$ cat src/rtl/lsu.sv
// lsu: RISC-V load/store unit in front of a big-endian, byte-addressed memory with one-cycle registered read.
// Optional feature macro LSU_MISALIGN_TRAP_EN rejects misaligned halfword/word accesses.
module lsu #(
    parameter int M = 10
) (
    input  logic         clk,
    input  logic         rst_n,
    input  logic         req_valid,
    output logic         req_ready,
    input  logic         req_we,
    input  logic [2:0]   req_funct3,
    input  logic [31:0]  req_addr,
    input  logic [31:0]  req_wdata,
    output logic         resp_valid,
    input  logic         resp_ready,
    output logic [31:0]  resp_rdata,
    output logic         resp_err,
    output logic [M+1:0] mem_address,
    output logic [31:0]  mem_mask,
    output logic         mem_wf,
    output logic [31:0]  mem_w,
    input  logic [31:0]  mem_v
);
    typedef enum logic [1:0] {IDLE, ISSUE, CAPTURE, RESP} state_t;

    // Highest byte address whose 4-byte memory access still fits.
    localparam logic [31:0] MAX_ADDR = 32'((64'd4 << M) - 64'd4);

    state_t       r_state;
    logic         r_req_ready;
    logic         r_resp_valid;
    logic         r_resp_err;
    logic [31:0]  r_resp_rdata;
    logic         r_we;
    logic [2:0]   r_funct3;
    logic [M+1:0] r_mem_address;
    logic [31:0]  r_mem_mask;
    logic         r_mem_wf;
    logic [31:0]  r_mem_w;

    logic         w_f3_ok;
    logic         w_misalign;
    logic         w_err;
    logic [31:0]  w_st_data;
    logic [31:0]  w_st_mask;
    logic [31:0]  w_lw_data;
    logic [31:0]  w_ld_data;

    always_comb begin
        w_f3_ok = req_we ? (req_funct3 inside {3'b000, 3'b001, 3'b010})
                         : (req_funct3 inside {3'b000, 3'b001, 3'b010, 3'b100, 3'b101});
`ifdef LSU_MISALIGN_TRAP_EN
        w_misalign = ((req_funct3[1:0] == 2'b01) && req_addr[0]) ||
                     ((req_funct3[1:0] == 2'b10) && (req_addr[1:0] != 2'b00));
`else
        w_misalign = 1'b0;
`endif
        w_err = !w_f3_ok || (req_addr > MAX_ADDR) || w_misalign;
    end

    // Register byte gi lives at ram[addr+gi], which the memory maps to lane 31-8*gi.
    for (genvar gi = 0; gi < 4; gi++) begin : g_lane
        assign w_st_data[31-8*gi -: 8] = req_wdata[8*gi +: 8];
        assign w_st_mask[31-8*gi -: 8] = (32'(gi) < (32'd1 << req_funct3[1:0])) ? 8'hFF : 8'h00;
        assign w_lw_data[8*gi +: 8]    = mem_v[31-8*gi -: 8];
    end

    always_comb begin
        case (r_funct3)
            3'b000:  w_ld_data = {{24{w_lw_data[7]}}, w_lw_data[7:0]};
            3'b001:  w_ld_data = {{16{w_lw_data[15]}}, w_lw_data[15:0]};
            3'b100:  w_ld_data = {24'h0, w_lw_data[7:0]};
            3'b101:  w_ld_data = {16'h0, w_lw_data[15:0]};
            default: w_ld_data = w_lw_data;
        endcase
    end

    always_ff @(posedge clk or negedge rst_n) begin
        if (!rst_n) begin
            r_state       <= IDLE;
            r_req_ready   <= 1'b1;
            r_resp_valid  <= 1'b0;
            r_resp_err    <= 1'b0;
            r_resp_rdata  <= '0;
            r_we          <= 1'b0;
            r_funct3      <= '0;
            r_mem_address <= '0;
            r_mem_mask    <= '0;
            r_mem_wf      <= 1'b0;
            r_mem_w       <= '0;
        end else begin
            case (r_state)
                IDLE: begin
                    if (req_valid) begin
                        r_we          <= req_we;
                        r_funct3      <= req_funct3;
                        r_mem_address <= req_addr[M+1:0];
                        r_req_ready   <= 1'b0;
                        if (w_err) begin
                            r_mem_wf     <= 1'b0;
                            r_mem_mask   <= '0;
                            r_mem_w      <= '0;
                            r_resp_err   <= 1'b1;
                            r_resp_valid <= 1'b1;
                            r_state      <= RESP;
                        end else begin
                            r_mem_wf   <= req_we;
                            r_mem_mask <= req_we ? w_st_mask : '0;
                            r_mem_w    <= req_we ? (w_st_data & w_st_mask) : '0;
                            r_state    <= ISSUE;
                        end
                    end
                end
                ISSUE: begin
                    r_mem_wf <= 1'b0;
                    if (r_we) begin
                        r_resp_valid <= 1'b1;
                        r_state      <= RESP;
                    end else begin
                        r_state <= CAPTURE;
                    end
                end
                CAPTURE: begin
                    r_resp_rdata <= w_ld_data;
                    r_resp_valid <= 1'b1;
                    r_state      <= RESP;
                end
                RESP: begin
                    if (resp_ready) begin
                        r_resp_valid <= 1'b0;
                        r_resp_err   <= 1'b0;
                        r_resp_rdata <= '0;
                        r_req_ready  <= 1'b1;
                        r_state      <= IDLE;
                    end
                end
                default: r_state <= IDLE;
            endcase
        end
    end

    assign req_ready   = r_req_ready;
    assign resp_valid  = r_resp_valid;
    assign resp_err    = r_resp_err;
    assign resp_rdata  = r_resp_rdata;
    assign mem_address = r_mem_address;
    assign mem_mask    = r_mem_mask;
    assign mem_wf      = r_mem_wf;
    assign mem_w       = r_mem_w;
endmodule
$ cat config.mk
export PLATFORM = asap7
export DESIGN_NAME = lsu
export DESIGN_NICKNAME = d
export VERILOG_FILES = /design/src/rtl/lsu.sv
export SDC_FILE = /design/constraint.sdc
export NUM_CORES = 1
export LEC_CHECK = 0
export BUFFER_PORTS_ARGS = -buffer_cell BUFx2_ASAP7_75t_R
export CORE_MARGIN = 3
export CORE_UTILIZATION = 30
export CORNER = TC
export CTS_CLUSTER_SIZE = 10
export DETAILED_ROUTE_END_ITERATION = 7
export HOLD_SLACK_MARGIN = 15.0
export SYNTH_ARGS = -nofsm -noshare
export SYNTH_HDL_FRONTEND = slang
export SYNTH_SLANG_ARGS = --single-unit
$ cat constraint.sdc
# times in ps, capacitances in fF
create_clock -name clk -period 322 [get_ports clk]
set_input_delay 0 -clock clk [delete_from_list [all_inputs] [get_ports clk]]
set_output_delay 0 -clock clk [all_outputs]
set_load 0.5 [all_outputs]
$ cat asap7_excerpts/config.mk
# From asap7/config.mk (excerpt)
# The design's config.mk overrides what is set with ?=.
export DONT_USE_CELLS          = *x1p*_ASAP7* *xp*_ASAP7*
export DONT_USE_CELLS          += SDF* ICG*
export IO_PLACER_H             ?= M4
export IO_PLACER_V             ?= M5
export PLACE_DENSITY ?= 0.60
export MIN_ROUTING_LAYER       ?= M2
export MIN_CLK_ROUTING_LAYER   ?= M4
export MAX_ROUTING_LAYER       ?= M7
$ cat asap7_excerpts/tech.lef
# From asap7/lef/asap7_tech_1x_201209.lef (excerpt)
LAYER M1
  TYPE ROUTING ;
  DIRECTION VERTICAL ;
  PITCH 0.036 ;
  WIDTH 0.018 ;
END M1
LAYER M2
  TYPE ROUTING ;
  DIRECTION HORIZONTAL ;
  WIDTH 0.018 ;
  PITCH 0.045 0.036 ;
END M2
LAYER M3
  TYPE ROUTING ;
  DIRECTION VERTICAL ;
  PITCH 0.036 ;
  WIDTH 0.018 ;
END M3
LAYER M4
  TYPE ROUTING ;
  DIRECTION HORIZONTAL ;
  PITCH 0.048 ;
  WIDTH 0.024 ;
END M4
LAYER M5
  TYPE ROUTING ;
  DIRECTION VERTICAL ;
  PITCH 0.048 ;
  WIDTH 0.024 ;
END M5
LAYER M6
  TYPE ROUTING ;
  DIRECTION HORIZONTAL ;
  PITCH 0.064 ;
  WIDTH 0.032 ;
END M6
LAYER M7
  TYPE ROUTING ;
  DIRECTION VERTICAL ;
  PITCH 0.064 ;
  WIDTH 0.032 ;
  TYPE ROUTING ;
  DIRECTION VERTICAL ;
END M7
# From asap7/lef/asap7sc7p5t_28_R_1x_220121a.lef (excerpt)
SITE asap7sc7p5t
  CLASS CORE ;
  SIZE 0.054 BY 0.270 ;
END asap7sc7p5t
$ cat asap7_excerpts/setRC.tcl
# From asap7/setRC.tcl (excerpt)
# kohm/um and fF/um, for estimates until the routed wires are extracted.
set_layer_rc -layer M2 -resistance 4.62311E-02 -capacitance 1.84542E-01
set_layer_rc -layer M3 -resistance 3.63251E-02 -capacitance 1.53955E-01
set_layer_rc -layer M4 -resistance 2.03083E-02 -capacitance 1.89434E-01
set_layer_rc -layer M5 -resistance 1.93005E-02 -capacitance 1.71593E-01
set_layer_rc -layer M6 -resistance 1.18619E-02 -capacitance 1.76146E-01
set_layer_rc -layer M7 -resistance 1.25311E-02 -capacitance 1.47030E-01
set_wire_rc -signal -resistance 3.23151E-02 -capacitance 1.73323E-01
set_wire_rc -clock -resistance 5.13971E-02 -capacitance 1.44549E-01
$ cat asap7_excerpts/cells.lib
/* Excerpt of the cell library that the flow read, with its values unchanged. Cells: for some kinds
   of gate, the type with the most total area after synthesis of run 1. It also covers part of the
   worst setup path after layout of run 1. Delay tables are given for some arcs of that path, cut to
   the rows and columns near its slews and loads. Where several tables fit an arc's edges, the
   slowest sets its delay; tables that set no delay on this path are left out. Further tables are
   examples, with their first few index points only. Units and nominal conditions, the same in each
   file, are given once. Everything else is left out. */
/* asap7/lib/NLDM/asap7sc7p5t_AO_RVT_TT_nldm_211120.lib.gz */
library (asap7sc7p5t_AO_RVT_TT_nldm_211120) {
  delay_model : table_lookup;
  capacitive_load_unit (1,ff);
  leakage_power_unit : "1pW";
  time_unit : "1ps";
  voltage_unit : "1V";
  nom_temperature : 25;
  nom_voltage : 0.7;
  operating_conditions (PVT_0P7V_25C) {
    process : 1;
    temperature : 25;
    voltage : 0.7;
  }
  lu_table_template (delay_template_7x7_x1) {
    variable_1 : input_net_transition;
    variable_2 : total_output_net_capacitance;
  }
  cell (AO32x1_ASAP7_75t_R) {
    area : 0.11664;
    leakage_power () {
      value : 118.948;
    }
    pin (Y) {
      direction : output;
      function : "(A1 * A2 * A3) + (B1 * B2)";
    }
    pin (A1) {
      direction : input;
      capacitance : 0.502399;
      rise_capacitance : 0.498511;
      fall_capacitance : 0.502399;
    }
    pin (A2) {
      direction : input;
      capacitance : 0.416872;
      rise_capacitance : 0.416872;
      fall_capacitance : 0.413182;
    }
    pin (A3) {
      direction : input;
      capacitance : 0.465327;
      rise_capacitance : 0.465327;
      fall_capacitance : 0.461051;
    }
    pin (B1) {
      direction : input;
      capacitance : 0.443051;
      rise_capacitance : 0.443051;
      fall_capacitance : 0.443037;
    }
    pin (B2) {
      direction : input;
      capacitance : 0.401133;
      rise_capacitance : 0.401133;
      fall_capacitance : 0.395474;
    }
  }
  cell (AO32x2_ASAP7_75t_R) {
    area : 0.13122;
    pin (Y) {
      direction : output;
      function : "(A1 * A2 * A3) + (B1 * B2)";
      timing () {
        related_pin : "B1";
        timing_sense : positive_unate;
        timing_type : combinational;
        when : "(A1 * A2 * !A3 * B2)";
        cell_rise (delay_template_7x7_x1) {
          index_1 ("20, 40, 80, 160");
          index_2 ("1.44, 2.88");
          values ( \
            "32.9062, 37.3414", \
            "39.1005, 43.525", \
            "48.8237, 53.4369", \
            "61.8736, 66.8508" \
          );
        }
      }
    }
    pin (A1) {
      direction : input;
      capacitance : 0.508399;
      rise_capacitance : 0.503929;
      fall_capacitance : 0.508399;
    }
    pin (A2) {
      direction : input;
      capacitance : 0.416656;
      rise_capacitance : 0.416656;
      fall_capacitance : 0.413414;
    }
    pin (A3) {
      direction : input;
      capacitance : 0.463995;
      rise_capacitance : 0.463995;
      fall_capacitance : 0.460589;
    }
    pin (B1) {
      direction : input;
      capacitance : 0.444464;
      rise_capacitance : 0.444464;
      fall_capacitance : 0.444424;
    }
    pin (B2) {
      direction : input;
      capacitance : 0.401344;
      rise_capacitance : 0.401344;
      fall_capacitance : 0.396223;
    }
  }
}
/* asap7/lib/NLDM/asap7sc7p5t_INVBUF_RVT_TT_nldm_220122.lib.gz */
library (asap7sc7p5t_INVBUF_RVT_TT_nldm_211120) {
  cell (BUFx2_ASAP7_75t_R) {
    area : 0.0729;
    leakage_power () {
      value : 136.426;
    }
    pin (Y) {
      direction : output;
      function : "A";
    }
    pin (A) {
      direction : input;
      capacitance : 0.534279;
      rise_capacitance : 0.534279;
      fall_capacitance : 0.53423;
    }
  }
  cell (INVx1_ASAP7_75t_R) {
    area : 0.04374;
    leakage_power () {
      value : 51.1588;
    }
    pin (Y) {
      direction : output;
      function : "!A";
    }
    pin (A) {
      direction : input;
      capacitance : 0.619928;
      rise_capacitance : 0.619928;
      fall_capacitance : 0.619647;
    }
  }
}
/* asap7/lib/NLDM/asap7sc7p5t_SEQ_RVT_TT_nldm_220123.lib */
library (asap7sc7p5t_SEQ_RVT_TT_nldm_220123) {
  lu_table_template (delay_template_7x7) {
    variable_1 : input_net_transition;
    variable_2 : total_output_net_capacitance;
  }
  power_lut_template (passive_power_template_7x1) {
    variable_1 : input_transition_time;
  }
  cell (DFFASRHQNx1_ASAP7_75t_R) {
    area : 0.37908;
    leakage_power () {
      value : 288.555;
    }
    pin (QN) {
      direction : output;
      function : "IQN";
      timing () {
        related_pin : "CLK";
        timing_sense : non_unate;
        timing_type : rising_edge;
        cell_fall (delay_template_7x7) {
          index_1 ("20, 40");
          index_2 ("5.76, 11.52");
          values ( \
            "85.7377, 107.359", \
            "91.4094, 113.046" \
          );
        }
      }
    }
    pin (CLK) {
      direction : input;
      capacitance : 0.462899;
      rise_capacitance : 0.462899;
      fall_capacitance : 0.461096;
      internal_power () {
        when : "(!D * !RESETN * !SETN * !QN)";
        rise_power (passive_power_template_7x1) {
          index_1 ("5, 10");
          values ( \
            "0.267014, 0.264108" \
          );
        }
      }
    }
    pin (D) {
      direction : input;
      capacitance : 0.561679;
      rise_capacitance : 0.561679;
      fall_capacitance : 0.558755;
    }
    pin (RESETN) {
      direction : input;
      capacitance : 0.73979;
      rise_capacitance : 0.73979;
      fall_capacitance : 0.737324;
    }
    pin (SETN) {
      direction : input;
      capacitance : 1.07945;
      rise_capacitance : 1.07724;
      fall_capacitance : 1.07945;
    }
    ff (IQN,IQNN) {
      clear : "!SETN";
      clocked_on : "CLK";
      next_state : "!D";
      preset : "!RESETN";
    }
  }
}
/* asap7/lib/NLDM/asap7sc7p5t_SIMPLE_RVT_TT_nldm_211120.lib.gz */
library (asap7sc7p5t_SIMPLE_RVT_TT_nldm_211120) {
  lu_table_template (delay_template_7x7_x1) {
    variable_1 : input_net_transition;
    variable_2 : total_output_net_capacitance;
  }
  cell (NAND2x1_ASAP7_75t_R) {
    area : 0.08748;
    pin (Y) {
      direction : output;
      function : "(!A) + (!B)";
      timing () {
        related_pin : "B";
        timing_sense : negative_unate;
        timing_type : combinational;
        cell_rise (delay_template_7x7_x1) {
          index_1 ("40, 80, 160");
          index_2 ("1.44, 2.88");
          values ( \
            "22.5123, 29.8862", \
            "30.6965, 40.686", \
            "42.2914, 56.0224" \
          );
        }
      }
    }
    pin (A) {
      direction : input;
      capacitance : 0.990183;
      rise_capacitance : 0.990183;
      fall_capacitance : 0.953971;
    }
    pin (B) {
      direction : input;
      capacitance : 0.990331;
      rise_capacitance : 0.988843;
      fall_capacitance : 0.990331;
    }
  }
  cell (OR2x2_ASAP7_75t_R) {
    area : 0.08748;
    pin (Y) {
      direction : output;
      function : "(A) + (B)";
      timing () {
        related_pin : "B";
        timing_sense : positive_unate;
        timing_type : combinational;
        cell_rise (delay_template_7x7_x1) {
          index_1 ("20, 40, 80");
          index_2 ("2.88, 5.76, 11.52, 23.04");
          values ( \
            "26.2979, 32.3602, 43.7692, 66.8108", \
            "31.9444, 38.0688, 49.646, 72.5021", \
            "39.7059, 45.89, 57.5065, 80.3852" \
          );
        }
      }
    }
    pin (A) {
      direction : input;
      capacitance : 0.506717;
      rise_capacitance : 0.495458;
      fall_capacitance : 0.506717;
    }
    pin (B) {
      direction : input;
      capacitance : 0.520764;
      rise_capacitance : 0.520764;
      fall_capacitance : 0.519559;
    }
  }
}
# --- After elaboration in Yosys (flattened, before gate mapping) ---
# Cells that the tools add are included.
totals:
  mem_bits_rw: 0
  memories: 0
  mem_bits_ro: 0
  ff_bits: 118
  out_inout_bits: 112
  wordCells: 78
  latch_bits: 0
classes:
  muxes: 29
  add_sub_neg: 0
  mul: 0
  bitwise: 1
  shift: 1
  eq_ne: 14
  n_lt_le_gt_ge: 5
  n_reduce_logical: 17
  n_div: 0
ops:
  columns: ["op", "count"]
  rows:
  - ["$mux 32", 5]
  - ["$pmux 32 s4", 1]
  - ["$lt 1x32->1 const A", 2]
  - ["$lt 2x32->1 const A", 2]
  - ["$pmux 32 s2", 1]
  - ["$and 32x32->32", 1]
  - ["$gt 32x12->1 const B", 1]
  - ["$mux 8", 4]
  - ["$shl 1x2->32 const A", 1]
  - ["$eq 3x3->1 const B", 4]
  - ["$mux 1", 10]
  - ["$ne 2x2->1 const B", 4]
  - ["$pmux 2 s4", 1]
  - ["$reduce_and 2->1", 4]
  - ["$reduce_and 4->1", 2]
  - ["$eq 3x1->1 const B", 2]
  - ["$logic_not 3->1", 2]
  - ["$mux 2", 3]
  - ["$pmux 1 s2", 3]
  - ["$reduce_bool 2->1", 3]
  - ["$reduce_bool 5->1", 1]
  - ["$eq 2x2->1 const B", 2]
  - ["$pmux 1 s4", 1]
  - ["$eq 3x2->1 const B", 1]
  - ["6 further kinds", 6]

# --- Longest topological paths before layout ---
# Gate-level depths: netlist of run 1.
depth:
  depth_word: 8
  depth_mapped: 7

# --- Least setup slack after synthesis of run 1 ---
# No wires, ideal clock.
synth_timing:
  kind: "register to register"
  from: "reg r_state[1]"
  to: "reg r_mem_w[10] (netlist: mem_w[10])"
  setup_time_ps: 20.9
  t_arrival_ps: 243.1
  synth_period_minus_slack_ps: 264.0
  n_path_buf: 3
  required_ps: 301.1
  path_stages_with_launch: 8
  setup_slack_ps: 58.0
  cell_sequence: "DFFASRHQNx1 > BUFx2 > AND3x1 > BUFx2 > AND2x2 > AND3x4 > BUFx6f > AO32x2"
synth_via:
  elab_chain_cells: 2
synth_rtl:
  columns: ["element", "line_no", "rtl"]
  rows:
  - ["start: declaration", "29", "state_t r_state;"]
  - ["start signal: assignment", "80", "r_state <= IDLE;"]
  - ["start signal: assignment", "105", "r_state <= RESP;"]
  - ["start signal: assignment", "110", "r_state <= ISSUE;"]
  - ["$logic_not 2->1", "92", "case (r_state)"]
  - ["$reduce_and 2->1 (no source line)", null, null]
  - ["end signal: assignment", "109", "r_mem_w <= req_we ? (w_st_data & w_st_mask) : '0;"]
  - ["end: declaration", "39", "logic [31:0] r_mem_w;"]
# Every way passes these cells.
# A chain may end at the register's enable or synchronous reset.

# --- Worst setup path after layout of run 1 ---
layout_timing:
  from: "reg r_state[1]"
  to: "reg r_mem_w[21] (netlist: mem_w[21])"
# The elaborated chain is that of the path after synthesis.

# --- The excerpt's cells in the synthesized netlist of run 1 ---
synth_cell_usage:
  columns: ["cell", "count", "area_um2"]
  rows:
  - ["DFFASRHQNx1", 89, 33.738]
  - ["AO32x1", 49, 5.715]
  - ["INVx1", 90, 3.937]
  - ["BUFx2", 52, 3.791]
  - ["AO32x2", 18, 2.362]
  - ["NAND2x1", 3, 0.262]
  - ["OR2x2", 2, 0.175]
  - ["other types (20)", 98, 9.302]
  - ["total", 401, 59.282]

# --- Slew, load and delay along the final worst setup path of run 1 ---
# With extracted wires. A load is pins plus wire; the timer also models wire resistance, so a delay can differ from the table's value at that load.
layout_path_start:
  kind: "register to register"
  launch_clk_at_ps: 64.8
layout_arcs:
  columns: ["cell", "arc", "edges", "input_wire_delay_ps", "input_slew_ps", "fanout", "output_load_fF", "cell_delay_ps"]
  rows:
  - ["DFFASRHQNx1", "CLK -> QN", "rise -> fall", 0.0, 26.7, 9, 6.55, 90.4]
  - ["NAND2x1", "B -> Y", "fall -> rise", 0.3, 63.3, 3, 2.36, 32.9]
  - ["OR2x2", "B -> Y", "rise -> rise", 0.2, 37.4, 15, 11.29, 47.2]
  - ["BUFx3", "A -> Y", "rise -> rise", 1.0, 56.9, 21, 12.92, 43.3]
  - ["AO32x2", "B1 -> Y", "rise -> rise", 4.8, 47.6, 1, 0.59, 38.3]
  - ["BUFx2", "A -> Y", "rise -> rise", 0.0, 12.6, 1, 0.65, 18.0]
layout_capture:
  t_arrival_ps: 341.3
  required_ps: 370.3
  setup_slack_ps: 29.0

==> out/results.tsv, run 1 <==
metric	value	unit
drc	0	
required	370	ps
cap_violations	0	
wl	2.45	mm
synthTopCellsByArea	DFFASRHQNx1, AO32x1, AO21x1, INVx1, BUFx2	
grt_pass1_vias	5539	
port_buffers	215	
grtUsagem3	11.1	%
fin_ws	29.0	ps
worstSetupStartpointType	register	
crit_chain	NAND2x1 -> OR2x2 -> BUFx3 -> AO32x2 -> BUFx2	
insertion_delay	65	ps
synth_warnings	1	
hold_violations	0	
m2_usage	12.0	%
fin_hold_ws	17.2	ps
vdd_drop_max	3470	uV
vias	6542	
finalCriticalPeriod	293	ps
grt-busiest-layer	M2	
ctsRootBufferMaster	BUFx4	
hold_path_class	in2reg	
grt_use_total	6.47	%
cts_setup_buffers	0	
worst_pin_slew	210	ps
fin_cells	1076	
r2r_slack	29	ps
die_y	20.1	um
initial_core_util	30.8	%
post-dp-hpwl	1.67	mm
setup_tns	0	ps
clkPwrFrac	17.5	%
ios	216	
switching_share	34.9	%
n_fill_cell	948	
worst_path_dominant_cell_family	flip-flops	
utilization	53.0	%
grt_overflow	0	
cp.arrival	341	ps
grt_max_degree	46	
cp_num_buf_inv	2	
grt_use_m4	5.82	%
drive_gt1_share	60.1	%
ant_nets	0	
clkTransAtPathRegs	27	ps
via_per_inst	6.08	
die_x	20.1	um
r2r_cells	5	
pwr-share-comb	48.4	%
yosys_register_bits	89	
skew	4.45	ps
dp_cells	759	
cp-end-kind	register	
synth_area	59.3	sq um
cp-endpoint	mem_w[21]	
crit_path_top_delay_cell	DFFASRHQNx1	
yosysTopAreaCell	DFFASRHQNx1	
avgSynthCellArea	0.148	sq um
critPathMaxFanout	21	
slew_headroom	34.3	%
grt_pass1_wl	3.24	mm
netlist-cell-type-count	27	
drtIter0Drc	152	
cts_tree	built	
clock_path_buffers	2	
synth_top_area_share	56.9	%
finalMaxSlewViolations	0	
core	193	sq um
min_period_over_period	91.0	%
multi_input_area	17.4	sq um
rsz0062_at_grt	false	
p_leak	81.0	nW
pwr-share-seq	34.1	%
dr.pass1.iters	4	
outcome	finished clean	
syn_inst	401	
seqCellArea	33.7	sq um
reg2reg_from	r_state[1]	
rows	51	
area_growth	72.3	%
crit_start	r_state[1]	
cts_resized	0	
ys_seq_area_share	56.9	%
setup-violations-final	0	
fmax	3410	MHz
postCtsHoldBufs	156	
cts_max_level	3	
powerDensity	11600	nW/um^2
r2r-end	mem_w[21]	
cts_buffers	9	
power_switching	0.000414	W
antenna_cells	0	
cts.sinks	89	
wl_per_cell	2.27	um
fin_nets	1073	
slowest_delay	90	ps
gp_congestion	0.548	
place_ws	53.8	ps
internal-power	0.000770	W
path_class	reg2reg	
crit_cells	5	
dieArea	402	sq um
[cell families (layout without fill, tap and decap cells)]
logic type             Yosys count  count (layout)  synth area share [%]
buffers and inverters          145             630                  13.7
flip-flops                      89              89                  56.9
AO/OA/AOI/OAI                  126             126                  23.0
other                            1              89                0.0738
AND/OR/NAND/NOR                 40              40                  6.35
[worst reg2reg max path: stages (launching register included)]
cell and delay [ps]:
DFFASRHQNx1 90, NAND2x1 33, OR2x2 47, BUFx3 44, AO32x2 43, BUFx2 18
[synth_stat cells]
| library cell | instances |
|---|---|
| AND2x2 | 19 |
| AND3x1 | 3 |
| AND3x4 | 1 |
| AND4x1 | 2 |
| AND5x1 | 1 |
| AO21x1 | 48 |
| AO32x1 | 49 |
| AO32x2 | 18 |
| AO33x2 | 1 |
| AOI211x1 | 1 |
| AOI21x1 | 3 |
| AOI22x1 | 1 |
| BUFx2 | 52 |
| BUFx3 | 1 |
| BUFx6f | 2 |
| DFFASRHQNx1 | 89 |
| INVx1 | 90 |
| NAND2x1 | 3 |
| NOR2x1 | 2 |
| OA211x2 | 1 |
| OA21x2 | 3 |
| OAI21x1 | 1 |
| OR2x2 | 2 |
| OR3x1 | 2 |
| OR4x1 | 4 |
| OR5x1 | 1 |
| TIEHIx1 | 1 |
[routing by layer]
metal  share of wire (%)  routed length, um
M2                    30                735
M6                     0                  0
M4                    19                466
M3                    43               1060
M7                     0                  0
M5                   7.6                185
[layout by cell type (no fill, tap or decap), types with 3 or more instances in the layout]
master and count:
AND3x1 3, AO21x1 48, DFFASRHQNx1 89, TIEHIx1 89, BUFx4 9, OA21x2 3, AO32x2 18, AO32x1 49
AOI21x1 3, NAND2x1 3, AND2x2 19, OR4x1 4, BUFx2 516, BUFx3 8, INVx1 90
[power by group through the flow]
| stage | sequential, W | clock (W) | combinational, W |
|---|---|---|---|
| after floorplan | 0.000402 | 0 | 0.000294 |
| after global placement | 0.000410 | 0 | 0.000430 |
| after detailed placement | 0.000412 | 0 | 0.000435 |
| after CTS | 0.000404 | 0.000209 | 0.000492 |
| after global routing | 0.000409 | 0.000218 | 0.000606 |
| final | 0.000404 | 0.000207 | 0.000573 |
[state kept, by name, summed over array words and instances, names as in the netlist]
signal	cells
resp_valid	1
mem_w	32
resp_rdata	32
r_funct3	3
mem_mask	3
mem_address	12
mem_wf	1
req_ready	1
r_state	2
resp_err	1
r_we	1
[worst min path at each step]
stage | startpoint | to | slack, ps | cells past startpoint
floorplan | rst_n | req_ready | -27 | 0
CTS | req_addr[5] | mem_address[5] | -32 | 3
global placement | rst_n | mem_address[0] | 23 | 1
finish | req_valid | r_state[1] | 17 | 6
detailed placement | rst_n | mem_address[3] | 24 | 1
global route | req_valid | r_state[1] | 16 | 6
[layout make-up]
| class | instances | share of cell area (%) |
|---|---|---|
| clock buffers | 13 | 1.54 |
| clock inverters | 3 | 0.243 |
| inverters | 90 | 3.85 |
| multi-input cells | 166 | 17.0 |
| flip-flops and latches | 89 | 33.0 |
| well taps | 102 | 2.91 |
| tie cells | 89 | 3.81 |
| repair buffers | 524 | 37.6 |
[metrics by stage]
stage	power [W]	area [sq um]
6_report	0.00118	102
5_1_grt	0.00123	102
4_1_cts	0.00111	91.6
3_5_place_dp	0.000848	78.4
3_3_place_gp	0.000841	78.4
2_1_floorplan	0.000696	63.1
(Power assumes the default switching activity.)
==> run 2: changes to the inputs <==
--- a/config.mk
+++ b/config.mk
@@ -6,12 +6,15 @@
 export NUM_CORES = 1
 export LEC_CHECK = 0
 export BUFFER_PORTS_ARGS = -buffer_cell BUFx2_ASAP7_75t_R
+export CELL_PAD_IN_SITES_DETAIL_PLACEMENT = 1
+export CELL_PAD_IN_SITES_GLOBAL_PLACEMENT = 2
 export CORE_MARGIN = 3
 export CORE_UTILIZATION = 30
 export CORNER = TC
 export CTS_CLUSTER_SIZE = 10
 export DETAILED_ROUTE_END_ITERATION = 7
 export HOLD_SLACK_MARGIN = 15.0
+export PLACE_DENSITY_LB_ADDON = 0.1
 export SYNTH_ARGS = -nofsm -noshare
 export SYNTH_HDL_FRONTEND = slang
 export SYNTH_SLANG_ARGS = --single-unit
==> run 2 against run 1 <==
Die area unchanged. Hold slack improved by 0.072 ps. Power increased by 0.94%. Largest power group unchanged. Sequential share of layout area decreased by 0.28 points.
==> out/results.tsv, run 2 (same netlist as run 1, synthesis figures left out) <==
metric	value	unit
gp_congestion	0.525	
required	368	ps
utilization	53.5	%
drive_gt1_share	60.4	%
fin_hold_ws	17.2	ps
worstSetupStartpointType	register	
via_per_inst	5.79	
antenna_cells	0	
rows	51	
final_common_cell	BUFx2	
cts_resized	0	
hold_violations	0	
outcome	finished clean	
fmax	3550	MHz
setup_tns	0	ps
clock_path_buffers	2	
skew	4.57	ps
worst_pin_slew	227	ps
slew_headroom	28.9	%
fin_nets	1082	
initial_core_util	30.8	%
port_buffers	215	
fin_ws	40.6	ps
finalCriticalPeriod	281	ps
hold_path_class	in2reg	
core	193	sq um
drc	0	
cp.arrival	328	ps
post-dp-hpwl	1.72	mm
grt_max_degree	48	
area_growth	73.8	%
place_ws	59.8	ps
grt_use_total	6.69	%
die_x	20.1	um
ios	216	
clkTransAtPathRegs	28	ps
wl	2.51	mm
cp-end-kind	register	
critPathMaxFanout	16	
grt_pass1_wl	3.34	mm
ctsRootBufferMaster	BUFx4	
grt_overflow	0	
cts_setup_buffers	0	
die_y	20.1	um
setup-violations-final	0	
dpl_cell_area	78.9	sq um
powerDensity	11600	nW/um^2
dieArea	402	sq um
wl_per_cell	2.31	um
cts.sinks	89	
min_period_over_period	87.4	%
fin_area	103	sq um
finalMaxSlewViolations	0	
cts_tree	built	
p_leak	82.1	nW
vias	6278	
insertion_delay	65	ps
grt_pass1_vias	5689	
final_cell_mix	BUFx2, INVx1, DFFASRHQNx1, TIEHIx1, AO32x1	
drtIter0Drc	151	
rsz0062_at_grt	false	
ant_nets	0	
cts_buffers	9	
vdd_drop_max	3570	uV
path_class	reg2reg	
dr.pass1.iters	3	
cap_violations	0	
r2r_slack	41	ps
cts_max_level	3	
n_fill_cell	1564	
==> run 2: stage by stage <==
stage                     power [W]  instances
after floorplan            0.000696        489
after global placement     0.000856        764
after detailed placement   0.000861        764
after CTS                   0.00112        939
after global routing        0.00125       1085
final                       0.00119       1085
==> run 2: worst max-delay path, cell delays in order, from the launching register on <==
cell	delay [ps]
DFFASRHQNx1	75
INVx1	20
AO21x1	20
AND3x1	71
AO21x1	31
BUFx2	18
AO32x1	26
==> run 2: what timing repair did <==
item	CTS	global route
endpoints found under the hold margin	136	85
hold buffers	159	146
setup endpoints to repair	0	0
==> run 2: final cells by class <==
type / count / area [sq um] / area share, %
Tie cell: 89 / 3.89 / 3.78
Tap cell: 102 / 2.97 / 2.89
Clock inverter: 4 / 0.379 / 0.368
Timing Repair Buffer: 533 / 39.2 / 38.0
Multi-Input combinational cell: 166 / 17.4 / 16.9
Inverter: 90 / 3.94 / 3.82
Sequential cell: 89 / 33.7 / 32.7
Clock buffer: 12 / 1.53 / 1.49
==> run 2: report_power, final <==
part	switching (W)	internal [W]
clock network	0.000118	0.0000963
registers	0.0000342	0.000365
logic	0.000263	0.000319
total	0.000415	0.000780
==> run 2: per-layer routing <==
layer,track usage (%),vias up,wire length [um]
M6,0,0,0
M3,12.4,406,1160
M5,3.69,0,183
M1,-,2415,-
M2,11.3,3327,809
M4,5.77,130,359
M7,0,-,0
==> run 2: path summary, 6_finish.rpt <==
check	startpoint	endpoint	cells past startpoint
max reg2reg	r_funct3[0]	resp_rdata[27]	6
max in group asynchronous	rst_n	req_ready	6
min	req_addr[15]	resp_err	5
min reg2reg	req_ready	req_ready	1
min in group asynchronous	rst_n	mem_address[6]	7
max	r_funct3[0]	resp_rdata[27]	6
==> run 3: changes to the inputs <==
--- a/config.mk
+++ b/config.mk
@@ -15,6 +15,7 @@
 export DETAILED_ROUTE_END_ITERATION = 7
 export HOLD_SLACK_MARGIN = 15.0
 export PLACE_DENSITY_LB_ADDON = 0.1
+export REMOVE_ABC_BUFFERS = 1
 export SYNTH_ARGS = -nofsm -noshare
 export SYNTH_HDL_FRONTEND = slang
 export SYNTH_SLANG_ARGS = --single-unit
==> run 3 against run 2 <==
Flip-flop and latch count unchanged. Via count rose by 0.11%. Utilization shrank 0.72 points. Register-to-register slack got worse by 9.5 ps. Worst setup slack worse by 9.5 ps. Final area fell by 1.3%. Sequential share of layout area is 0.45 points higher. First-iteration DRC count down 13%. Non-clock buffer count shrank 17. Critical path type unchanged.
==> out/results.tsv, run 3 (same netlist as run 1, synthesis figures left out) <==
metric	value	unit
outcome	finished clean	
insertion_delay	65	ps
dr.pass1.iters	4	
grt_max_degree	47	
worst_pin_slew	224	ps
utilization	52.8	%
hold_violations	0	
cap_violations	0	
post-dp-hpwl	1.69	mm
grt_use_total	6.66	%
grt_overflow	0	
n_fill_cell	1501	
final_common_cell	BUFx2	
ios	216	
grt_pass1_wl	3.32	mm
initial_core_util	30.8	%
internal-power	0.000762	W
wl	2.51	mm
drive_gt1_share	59.7	%
powerDensity	11500	nW/um^2
cp-end-kind	register	
rows	51	
critPathMaxFanout	39	
wl_per_cell	2.35	um
finalMaxSlewViolations	0	
wl_m4	467	um
crit_start	r_state[0]	
min_period_over_period	90.4	%
worstSetupStartpointType	register	
rsz0062_at_grt	false	
dieArea	402	sq um
wl_m2	826	um
fin_nets	1065	
fin_area	102	sq um
antenna_cells	0	
cts.sinks	89	
drc	0	
cts_resized	0	
setup_tns	0	ps
pwr-share-seq	34.3	%
grt_pass1_vias	5604	
finalCriticalPeriod	291	ps
core	193	sq um
switching_share	34.8	%
slew_headroom	30.1	%
power_switching	0.000406	W
place_ws	55.3	ps
drtIter0Drc	131	
fmax	3440	MHz
ant_nets	0	
skew	4.08	ps
die_x	20.1	um
vias	6285	
die_y	20.1	um
cp.arrival	340	ps
clkPwrFrac	17.8	%
vdd_drop_max	4090	uV
pwr-share-comb	47.9	%
via_per_inst	5.89	
clkTransAtPathRegs	29	ps
clock_path_buffers	2	
route.m3.wl	1.02	mm
fin_hold_ws	16.0	ps
hold_path_class	in2async	
path_class	reg2reg	
gp_congestion	0.546	
cts_tree	built	
fin_ws	31.0	ps
ctsRootBufferMaster	BUFx4	
dpl_cell_area	78.5	sq um
setup-violations-final	0	
cts_buffers	9	
p_leak	80.5	nW
area_growth	71.4	%
port_buffers	215	
reg2reg_from	r_state[0]	
final_cell_mix	BUFx2, INVx1, DFFASRHQNx1, TIEHIx1, AO32x1	
required	371	ps
cts_max_level	3	
==> run 3: cell count changes in the layout (fill, tap and decap cells not counted) <==
cell	before	now
BUFx10	3	4
INVx4	1	0
BUFx2	519	507
INVx6	1	0
BUFx3	12	7
BUFx6f	2	1
INVx3	1	2
==> run 3: path summary, 6_finish.rpt <==
path	cells after the start	slack, ps	end
setup / recovery	5	31	mem_w[8]
hold / removal	6	16	mem_address[7]
setup reg to reg	5	31	mem_w[8]
hold reg to reg	1	56	req_ready
max in group asynchronous	5	190	req_ready
min in group clk	5	17	resp_err
==> run 3: power groups by stage <==
stage | logic (W) | clock network, W | registers [W]
after floorplan | 0.000252 | 0 | 0.000418
final | 0.000559 | 0.000208 | 0.000401
after global routing | 0.000597 | 0.000221 | 0.000406
after global placement | 0.000441 | 0 | 0.000408
after detailed placement | 0.000445 | 0 | 0.000410
after CTS | 0.000491 | 0.000212 | 0.000401
==> run 3: metal layers <==
metal | part of all wire, % | track usage, % | up-vias
M7 | 0 | 0 | -
M6 | 0 | 0 | 0
M3 | 41 | 10.7 | 444
M2 | 33 | 12.1 | 3365
M4 | 19 | 6.94 | 96
M5 | 7.6 | 3.77 | 0
M1 | - | - | 2380
==> run 3: repair_timing <==
item,CTS,global route
endpoints found under the hold margin,131,80
setup buffers,0,0
hold buffers,156,137
==> run 3: critical path, cell delays in order, from the launching register on <==
cell and delay [ps]:
DFFASRHQNx1 88, NAND2x1 34, OR2x2 44, BUFx6f 39, AO32x2 41, BUFx2 19
==> run 3: area by class of cell <==
class	instances	area, sq um	area share, %
Clock buffer	12	1.53	1.51
Clock inverter	3	0.248	0.244
Inverter	90	3.94	3.87
Multi-Input combinational cell	166	17.4	17.1
Sequential cell	89	33.7	33.2
Tap cell	102	2.97	2.93
Tie cell	89	3.89	3.83
Timing Repair Buffer	516	37.9	37.3
==> run 3: stage by stage <==
stage | std cells | total power, W
floorplan | 434 | 0.000670
global placement | 759 | 0.000849
detailed placement | 759 | 0.000855
CTS | 930 | 0.00110
global route | 1067 | 0.00122
finish | 1067 | 0.00117
